**src/rtl/synth_pkg.sv**
```systemverilog
// Shared constants and types for the synth voice datapath: widths, the
// scheduler FSM encoding and the per-voice configuration record.
package synth_pkg;

    localparam int VOICE_IDX_W = 8;
    localparam int WT_PHASE_W  = 10;
    localparam int SAMPLE_W    = 16;
    localparam int WAVE_W      = 4;
    // Widest phase accumulator the config record can carry.
    localparam int INCR_MAX_W  = 32;

    typedef enum logic [2:0] {
        IDLE,
        ISSUE,
        WAIT,
        ACCUM,
        OUTPUT
    } sched_state_t;

    typedef struct packed {
        logic [INCR_MAX_W-1:0] incr;
        logic [WAVE_W-1:0]     wave;
        logic                  gate;
    } voice_cfg_t;

endpackage

```
**src/rtl/voice_state_bank.sv**
```systemverilog
// Per-voice registers: one config write port plus one combinational
// read / phase-advance port indexed by the scheduler's voice counter.
module voice_state_bank
    import synth_pkg::*;
#(
    parameter int NUM_VOICES = 16,
    parameter int PHASE_W    = 24,
    parameter int IDX_W      = 4
) (
    input  logic                   clk,
    input  logic                   reset,
    input  logic                   cfg_we,
    input  logic [VOICE_IDX_W-1:0] cfg_voice,
    input  voice_cfg_t             cfg_in,
    input  logic [IDX_W-1:0]       rd_idx,
    input  logic                   phase_adv,
    output logic [WAVE_W-1:0]      rd_wave,
    output logic                   rd_gate,
    output logic [WT_PHASE_W-1:0]  rd_phase_hi
);

    // Power-of-two depth keeps every index exactly IDX_W wide; entries at or
    // above NUM_VOICES are never written and stay at zero.
    localparam int DEPTH = 2 ** IDX_W;

    logic [PHASE_W-1:0] incr_q  [DEPTH];
    logic [PHASE_W-1:0] incr_d  [DEPTH];
    logic [WAVE_W-1:0]  wave_q  [DEPTH];
    logic [WAVE_W-1:0]  wave_d  [DEPTH];
    logic               gate_q  [DEPTH];
    logic               gate_d  [DEPTH];
    logic [PHASE_W-1:0] phase_q [DEPTH];
    logic [PHASE_W-1:0] phase_d [DEPTH];

    logic                  cfg_hit;
    logic [IDX_W-1:0]      cfg_idx;
    logic [INCR_MAX_W-1:0] unused_cfg_incr;

    assign cfg_hit         = cfg_we && (int'(cfg_voice) < NUM_VOICES);
    assign cfg_idx         = cfg_voice[IDX_W-1:0];
    assign unused_cfg_incr = cfg_in.incr;

    always_comb begin
        incr_d  = incr_q;
        wave_d  = wave_q;
        gate_d  = gate_q;
        phase_d = phase_q;
        if (phase_adv) begin
            phase_d[rd_idx] = phase_q[rd_idx] + incr_q[rd_idx];
        end
        // A voice being switched on restarts its waveform from phase zero.
        if (cfg_hit) begin
            incr_d[cfg_idx] = cfg_in.incr[PHASE_W-1:0];
            wave_d[cfg_idx] = cfg_in.wave;
            gate_d[cfg_idx] = cfg_in.gate;
            if (cfg_in.gate && !gate_q[cfg_idx]) begin
                phase_d[cfg_idx] = '0;
            end
        end
    end

    always_ff @(posedge clk or posedge reset) begin
        if (reset) begin
            for (int i = 0; i < DEPTH; i++) begin
                incr_q[i]  <= '0;
                wave_q[i]  <= '0;
                gate_q[i]  <= 1'b0;
                phase_q[i] <= '0;
            end
        end else begin
            incr_q  <= incr_d;
            wave_q  <= wave_d;
            gate_q  <= gate_d;
            phase_q <= phase_d;
        end
    end

    assign rd_wave     = wave_q[rd_idx];
    assign rd_gate     = gate_q[rd_idx];
    assign rd_phase_hi = phase_q[rd_idx][PHASE_W-1 -: WT_PHASE_W];

endmodule

```
**src/rtl/voice_scheduler.sv**
```systemverilog
// Sweeps all voices through the shared wavetable once per sample tick and
// emits one saturated mix; mix_valid is a one-cycle strobe, no back-pressure.
module voice_scheduler
    import synth_pkg::*;
#(
    parameter int NUM_VOICES = 16,
    parameter int PHASE_W    = 24,
    parameter int WT_LATENCY = 3,
    parameter int MIX_SHIFT  = 2
) (
    input  logic                       clk,
    input  logic                       reset,
    input  logic                       sample_tick,
    input  logic                       cfg_we,
    input  logic [VOICE_IDX_W-1:0]     cfg_voice,
    input  logic [PHASE_W-1:0]         cfg_incr,
    input  logic [WAVE_W-1:0]          cfg_wave,
    input  logic                       cfg_gate,
    output logic [WT_PHASE_W-1:0]      wt_phase,
    output logic [WAVE_W-1:0]          wt_wave_select,
    output logic [VOICE_IDX_W-1:0]     wt_voice_index,
    input  logic signed [SAMPLE_W-1:0] wt_sample,
    output logic signed [SAMPLE_W-1:0] mix_out,
    output logic                       mix_valid,
    output logic                       busy,
    output logic                       overrun
);

    localparam int IDX_W = (NUM_VOICES > 1) ? $clog2(NUM_VOICES) : 1;
    localparam int ACC_W = 20;
    localparam int CNT_W = $clog2(WT_LATENCY);
    localparam logic [VOICE_IDX_W-1:0] LAST_V  = VOICE_IDX_W'(NUM_VOICES - 1);
    localparam logic signed [ACC_W-1:0] SAT_MAX = ACC_W'(32767);
    localparam logic signed [ACC_W-1:0] SAT_MIN = ACC_W'(-32768);

    sched_state_t               state_q, state_d;
    logic [VOICE_IDX_W-1:0]     v_q, v_d;
    logic [CNT_W-1:0]           wait_q, wait_d;
    logic signed [ACC_W-1:0]    acc_q, acc_d;
    logic [WT_PHASE_W-1:0]      wt_phase_q, wt_phase_d;
    logic [WAVE_W-1:0]          wt_wave_q, wt_wave_d;
    logic [VOICE_IDX_W-1:0]     wt_voice_q, wt_voice_d;
    logic signed [SAMPLE_W-1:0] mix_out_q, mix_out_d;
    logic                       mix_valid_q, mix_valid_d;
    logic                       overrun_q, overrun_d;

    logic                       phase_adv;
    logic [WAVE_W-1:0]          rd_wave;
    logic                       rd_gate;
    logic [WT_PHASE_W-1:0]      rd_phase_hi;
    logic signed [ACC_W-1:0]    shifted;
    voice_cfg_t                 cfg_in;

    assign cfg_in = '{incr: INCR_MAX_W'(cfg_incr), wave: cfg_wave, gate: cfg_gate};

    voice_state_bank #(
        .NUM_VOICES (NUM_VOICES),
        .PHASE_W    (PHASE_W),
        .IDX_W      (IDX_W)
    ) u_bank (
        .clk         (clk),
        .reset       (reset),
        .cfg_we      (cfg_we),
        .cfg_voice   (cfg_voice),
        .cfg_in      (cfg_in),
        .rd_idx      (v_q[IDX_W-1:0]),
        .phase_adv   (phase_adv),
        .rd_wave     (rd_wave),
        .rd_gate     (rd_gate),
        .rd_phase_hi (rd_phase_hi)
    );

    always_comb begin
        state_d     = state_q;
        v_d         = v_q;
        wait_d      = wait_q;
        acc_d       = acc_q;
        wt_phase_d  = wt_phase_q;
        wt_wave_d   = wt_wave_q;
        wt_voice_d  = wt_voice_q;
        mix_out_d   = mix_out_q;
        mix_valid_d = 1'b0;
        overrun_d   = sample_tick && (state_q != IDLE);
        phase_adv   = 1'b0;
        shifted     = acc_q >>> MIX_SHIFT;

        case (state_q)
            IDLE: begin
                if (sample_tick) begin
                    state_d = ISSUE;
                    v_d     = '0;
                    acc_d   = '0;
                end
            end
            ISSUE: begin
                if (rd_gate) begin
                    wt_phase_d = rd_phase_hi;
                    wt_wave_d  = rd_wave;
                    wt_voice_d = v_q;
                    phase_adv  = 1'b1;
                    wait_d     = CNT_W'(WT_LATENCY - 1);
                    state_d    = WAIT;
                end else if (v_q == LAST_V) begin
                    state_d = OUTPUT;
                end else begin
                    v_d = v_q + VOICE_IDX_W'(1);
                end
            end
            // wt_* are registers, so the wavetable sees the phase from the
            // first WAIT cycle; WT_LATENCY WAIT cycles put the capture in ACCUM.
            WAIT: begin
                if (wait_q == '0) begin
                    state_d = ACCUM;
                end else begin
                    wait_d = wait_q - CNT_W'(1);
                end
            end
            ACCUM: begin
                acc_d = acc_q + ACC_W'(wt_sample);
                if (v_q == LAST_V) begin
                    state_d = OUTPUT;
                end else begin
                    v_d     = v_q + VOICE_IDX_W'(1);
                    state_d = ISSUE;
                end
            end
            OUTPUT: begin
                if (shifted > SAT_MAX) begin
                    mix_out_d = 16'sh7FFF;
                end else if (shifted < SAT_MIN) begin
                    mix_out_d = 16'sh8000;
                end else begin
                    mix_out_d = shifted[SAMPLE_W-1:0];
                end
                mix_valid_d = 1'b1;
                state_d     = IDLE;
            end
            default: state_d = IDLE;
        endcase
    end

    always_ff @(posedge clk or posedge reset) begin
        if (reset) begin
            state_q     <= IDLE;
            v_q         <= '0;
            wait_q      <= '0;
            acc_q       <= '0;
            wt_phase_q  <= '0;
            wt_wave_q   <= '0;
            wt_voice_q  <= '0;
            mix_out_q   <= '0;
            mix_valid_q <= 1'b0;
            overrun_q   <= 1'b0;
        end else begin
            state_q     <= state_d;
            v_q         <= v_d;
            wait_q      <= wait_d;
            acc_q       <= acc_d;
            wt_phase_q  <= wt_phase_d;
            wt_wave_q   <= wt_wave_d;
            wt_voice_q  <= wt_voice_d;
            mix_out_q   <= mix_out_d;
            mix_valid_q <= mix_valid_d;
            overrun_q   <= overrun_d;
        end
    end

    assign wt_phase       = wt_phase_q;
    assign wt_wave_select = wt_wave_q;
    assign wt_voice_index = wt_voice_q;
    assign mix_out        = mix_out_q;
    assign mix_valid      = mix_valid_q;
    assign overrun        = overrun_q;
    assign busy           = (state_q != IDLE);

endmodule

```
**config.mk**
```make
export PLATFORM = ihp-sg13g2
export DESIGN_NAME = voice_scheduler
export DESIGN_NICKNAME = d
export VERILOG_FILES = /design/src/rtl/synth_pkg.sv /design/src/rtl/voice_state_bank.sv /design/src/rtl/voice_scheduler.sv
export SDC_FILE = /design/constraint.sdc
export NUM_CORES = 2
export LEC_CHECK = 0
export ABC_AREA = 1
export BUFFER_PORTS_ARGS = -buffer_cell sg13g2_buf_2
export CAP_MARGIN = 20
export CORE_MARGIN = 17
export CORE_UTILIZATION = 28
export DETAILED_ROUTE_END_ITERATION = 7
export GPL_TIMING_DRIVEN = 0
export PLACE_DENSITY = 0.51
export SYNTH_ARGS = -nofsm -noshare
export SYNTH_HDL_FRONTEND = slang
export SYNTH_SLANG_ARGS = --single-unit
```
**constraint.sdc**
```tcl
create_clock -name clk -period 43.4 [get_ports clk]
set_input_delay 2.17 -clock clk [delete_from_list [all_inputs] [get_ports clk]]
set_output_delay 2.17 -clock clk [all_outputs]
set_load 0.05 [all_outputs]
```
[Word level (Yosys, flattened, before mapping)]
Index checks and enable logic that the tools add are counted.
Storage, ports and cells
  register bits after elaboration: 921
  logic and storage cells: 167
  output and inout port bits: 41
  bits of input ports: 57
Operators by class
  order comparisons: 7
  equality and inequality tests: 11
  add/sub/neg operators: 4
  multiplexer cells: 50
  bitwise gates (word level): 4
  reduce and logical (&&, ||, !) cells: 17
Operator list (count)
  $mux W384: 3
  $bwmux W384: 2
  $and A384 B384 Y384: 1
  $not A384 Y384: 1
  $bmux W24 S4: 2
  $demux W24 S4: 2
  $mux W24: 6
  $bwmux W64: 1
  $pmux W20 S2: 1
  $mux W16: 2
  $add A24 B24 Y24: 1
  $mux W8: 3
  $pmux W8 S3: 1
  $add A20 B16 Y20: 1
  $mux W20: 1
  $gt A18 B16 Y1 const B: 1
  $lt A18 B16 Y1 const B: 1
  $bmux W4 S4: 1
  $bwmux W16: 1
  $demux W4 S4: 1
  $mux W3: 5
  $mux W4: 3
  $pmux W3 S4: 1
  $ge A5 B5 Y1 const B: 2
  other kinds (24): 49

[Logic depth before layout (Yosys ltp)]
  word-level depth: 10
  depth in mapped cells: 41
  mapped depth without buffers: 36

[Modules after synthesis]
A second synthesis with hierarchy kept.
Unflattened totals
  cells, all modules: 4602
  area total of the unflattened synthesis: 79733.1 um^2
Modules (own cells, without submodules)
  voice_state_bank: sequential area each 41542.5 um^2, area each 72947.3 um^2, instances 1, cells each 4152
  voice_scheduler: sequential area each 3576.2 um^2, area each 6785.8 um^2, instances 1, cells each 450

[Least setup slack after synthesis]
Ideal clock, no wire load.
  path kind: input-to-reg
  start: input wt_sample[1]
  end: register acc_q[19]
  buffers on the path: 1
  data required time: 43.273 ns
  arrival: 4.044 ns
  slack: 39.229 ns
  cell stages on the path: 25
  cell sequence: xor2_1 > nand2b_2 > o21ai_1 > nand2_2 > o21ai_1 > nand2_2 > and2_1 > buf_4 > a21oi_2 > o21ai_1 > a21oi_2 > o21ai_1 > nand2_2 > nand2_2 > a21oi_2 > nand2_2 > nand3_1 > nand3_1 > nand2b_2 > nand3_1 > nand2b_2 > nand3_1 > o21ai_1 > nand2_2 > o21ai_1
On the way
  cells in the longest elaborated chain, start to end: 2
RTL lines
  start: declaration: line voice_scheduler.sv:22  | input logic signed [SAMPLE_W-1:0] wt_sample,
  $add A20 B16 Y20: line voice_scheduler.sv:119  | acc_d = acc_q + ACC_W'(wt_sample);
  $pmux W20 S2: line voice_scheduler.sv:87  | case (state_q)
  end signal: assignment: line voice_scheduler.sv:147  | acc_q <= '0;
  end signal: assignment: line voice_scheduler.sv:158  | acc_q <= acc_d;
  end: declaration: line voice_scheduler.sv:39  | logic signed [ACC_W-1:0] acc_q, acc_d;
No other way between the ends.
A chain may end at the register's enable or synchronous reset.

==> results.py <==
metrics = {
    "outcome": {
        "status": "finished, violations left",
        "violations": "fanout limit",
    },
    "critical_path": {
        "start_kind": "flop",
        "ff2ff_setup_slack_ps": 33710,
        "crit_type": "flop to flop",
        "crit_top_cell": "buf_1",
        "slowest_stage": "buf_1",
        "cp_slowest_stage_delay_ps": 390,
        "worstPathMaxFanout": 8,
        "cp_data_required_time_ps": 43690,
        "worstPathArrival_ps": 9980,
        "critPathCaptureType": "flop",
    },
    "cells_and_area": {
        "nets": 5512,
        "drive_gt1_share_pct": 11.0,
        "area_growth_pct": 16.2,
        "post-route-cell-area_sq_um": 92600,
    },
    "floorplan": {
        "core.rowCount": 140,
        "core-area_sq_um": 282000,
        "dieArea_sq_um": 322000,
        "n_tap_cell": 0,
        "floorplan.initialDensity_pct": 28.3,
        "die_w_um": 567,
        "die_h_um": 567,
        "ios": 98,
    },
    "clock_network": {
        "clkLatencyLatePin_ps": 420,
        "root_buffer": "buf_16",
        "hold_buffers": 0,
        "cts_buffer_depth": 4,
        "cts_tree": "built",
        "numCtsBuffers": 165,
        "clock-sinks": 921,
        "cts_repair_resize_count": 0,
        "htreeDepth": 5,
        "path_clk_slew_ps": 20,
        "cts_setup_buffers": 0,
    },
    "placed_design": {
        "dpl_cell_area_sq_um": 84500,
        "place_ws_ps": 33920,
        "dp_hpwl_um": 225000,
        "portBuffers": 94,
        "gp_congestion": 0.469,
    },
    "timing": {
        "setup_slack_ps": 33710,
        "period_minus_slack_ps": 9690,
        "max_freq_ghz": 0.103,
        "hold_violations": 0,
        "fin_skew_ps": 9.35,
        "finalMaxSlewViolations": 0,
        "rsz0062_at_grt": "no",
        "fanout_violations": 1,
        "worst_slew_pin_slew_ps": 861,
        "final.setup.tns_ps": 0,
        "maxSlewHeadroom_pct": 65.7,
        "setup_viol": 0,
        "finalCritPeriodShare_pct": 22.3,
    },
    "routing": {
        "drtIter0Drc": 4044,
        "wl_metal3_um": 133000,
        "drc": 0,
        "ant_nets": 0,
        "first_pass_iters": 7,
        "metal2_length_um": 127000,
        "wl_um": 290000,
        "dr_total_vias": 41784,
        "wl_per_cell_um": 53.0,
        "post_drt_via_cell_ratio": 7.64,
        "wl_metal4_um": 25300,
    },
    "synth": {
        "synth.largest_area_cell": "dfrbpq_1",
        "syn_avg_cell_area_sq_um": 17.2,
        "synth.net_count": 4701,
        "yosysUniqueCellTypes": 36,
        "seq_area_frac_synth_pct": 56.6,
        "ys_top_cells_by_area": "dfrbpq_1 57%, o21ai_1 11%, a21oi_1 6.5%, nand2_1 6.3%, a22oi_1 5.5%",
        "ys_warn_count": 1,
        "yosys.area.top_type_share_pct": 56.6,
        "syn_area_sq_um": 79700,
        "syn_inst": 4644,
        "synth-seq-cells": 921,
    },
    "flow_run": {
        "maxCapViolCount": 0,
    },
    "power": {
        "design_power_total_mw": 2.76,
        "p_leak_nw": 12400,
        "power_density_nw_per_um2": 29.8,
        "vdd_ir_drop_max_mv": 0.918,
    },
    "global_routing": {
        "grt_max_degree": 17,
        "grt_antenna_before_repair": 4,
        "grtUsageTotal_pct": 11.3,
        "grt_pass1_wl_um": 389000,
        "grt_pass1_vias": 40591,
        "grt_overflow": 0,
    },
    "hold_path": {
        "hold_path_class": "flop to flop",
    },
}
## power by group
group	internal, mW	switching [mW]
Sequential	1.28	0.0321
Combinational	0.193	0.354
Clock	0.597	0.293
## flip-flops by register name, summed over array words and instances, names as in the netlist
signal          cells
acc_q              20
mix_out            16
mix_valid           1
overrun             1
state_q             3
u_bank.gate_q      16
u_bank.incr_q     384
u_bank.phase_q    384
u_bank.wave_q      64
v_q                 8
wait_q              2
wt_phase           10
wt_voice_index      8
wt_wave_select      4
## worst max-delay path, delay by kind of cell, from the launching register on
kind	cells	cell delay, ps
DFF	1	210
buffers and inverters	37	8230
AOI/OAI and AO/OA	4	480
and+or+nand+nor	4	600
## cell usage after synthesis (all sizes together)
library cell,count
a21oi,596
or2,4
or4,11
and2,1
mux2,3
xnor2,12
nand3b,2
dfrbpq,921
nand4,2
a22oi,402
nand3,43
nor3,14
xor2,18
nand2b,34
o21ai,937
a21o,6
a221oi,1
nor2b,20
nor4,36
buf,452
nor2,138
inv,236
nand2,755
## logic make-up after synthesis
kind of cell,Yosys count,share of synthesized area (%)
mux,3,0.0683
compound gates,1942,23.2
xor+xnor,30,0.547
flops,921,56.6
simple gates,1060,10.7
buf+inv,688,8.81
## routing by layer
metal | track usage [%] | part of all wire, %
Metal2 | 24.8 | 44
Metal3 | 18.8 | 46
Metal4 | 1.51 | 8.7
Metal5 | 0.488 | 1.4
## path summary, 6_finish.rpt
check / from / cells past startpoint / end
min in group asynchronous: reset / 4 / u_bank.incr_q[5]
setup reg to reg: v_q[0] / 45 / u_bank.phase_q[310]
setup / recovery: v_q[0] / 45 / u_bank.phase_q[310]
hold reg to reg: u_bank.phase_q[8] / 2 / u_bank.phase_q[8]
hold / removal: u_bank.phase_q[8] / 2 / u_bank.phase_q[8]
max in group asynchronous: reset / 8 / u_bank.phase_q[118]
## stage by stage
| step | utilization, % | hold WS [ps] | cells |
|---|---|---|---|
| 6_report | 32.9 | 283 | 5471 |
| 4_1_cts | 32.8 | 286 | 5467 |
| 3_3_place_gp | 28.6 | 277 | 4738 |
| 2_1_floorplan | - | 266 | 4644 |
| 3_5_place_dp | 30.0 | 278 | 5288 |
| 5_1_grt | 32.9 | 296 | 5470 |
## layout by cell type, fill, tap and decap left out, drive strengths merged
cell       count
buf         1274
o21ai        937
dfrbpq       921
nand2        755
a21oi        596
a22oi        402
inv          237
nor2         138
nand3         43
nor4          36
nand2b        34
nor2b         20
xor2          18
nor3          14
xnor2         12
or4           11
a21o           6
antennanp      4
or2            4
mux2           3
nand3b         2
nand4          2
and2           1
a221oi         1
## final cells by class
cell class                 count  area, sq um
clock inverter                 1         5.44
timing repair buffer         644         4840
multi-input combinational   3035        27500
inverter                     236         1330
buffer                       452         5700
sequential                   921        45100
antenna                        4         21.8
fill                       18158       189000
clock buffer                 178         8070
(Power assumes the default switching activity.)
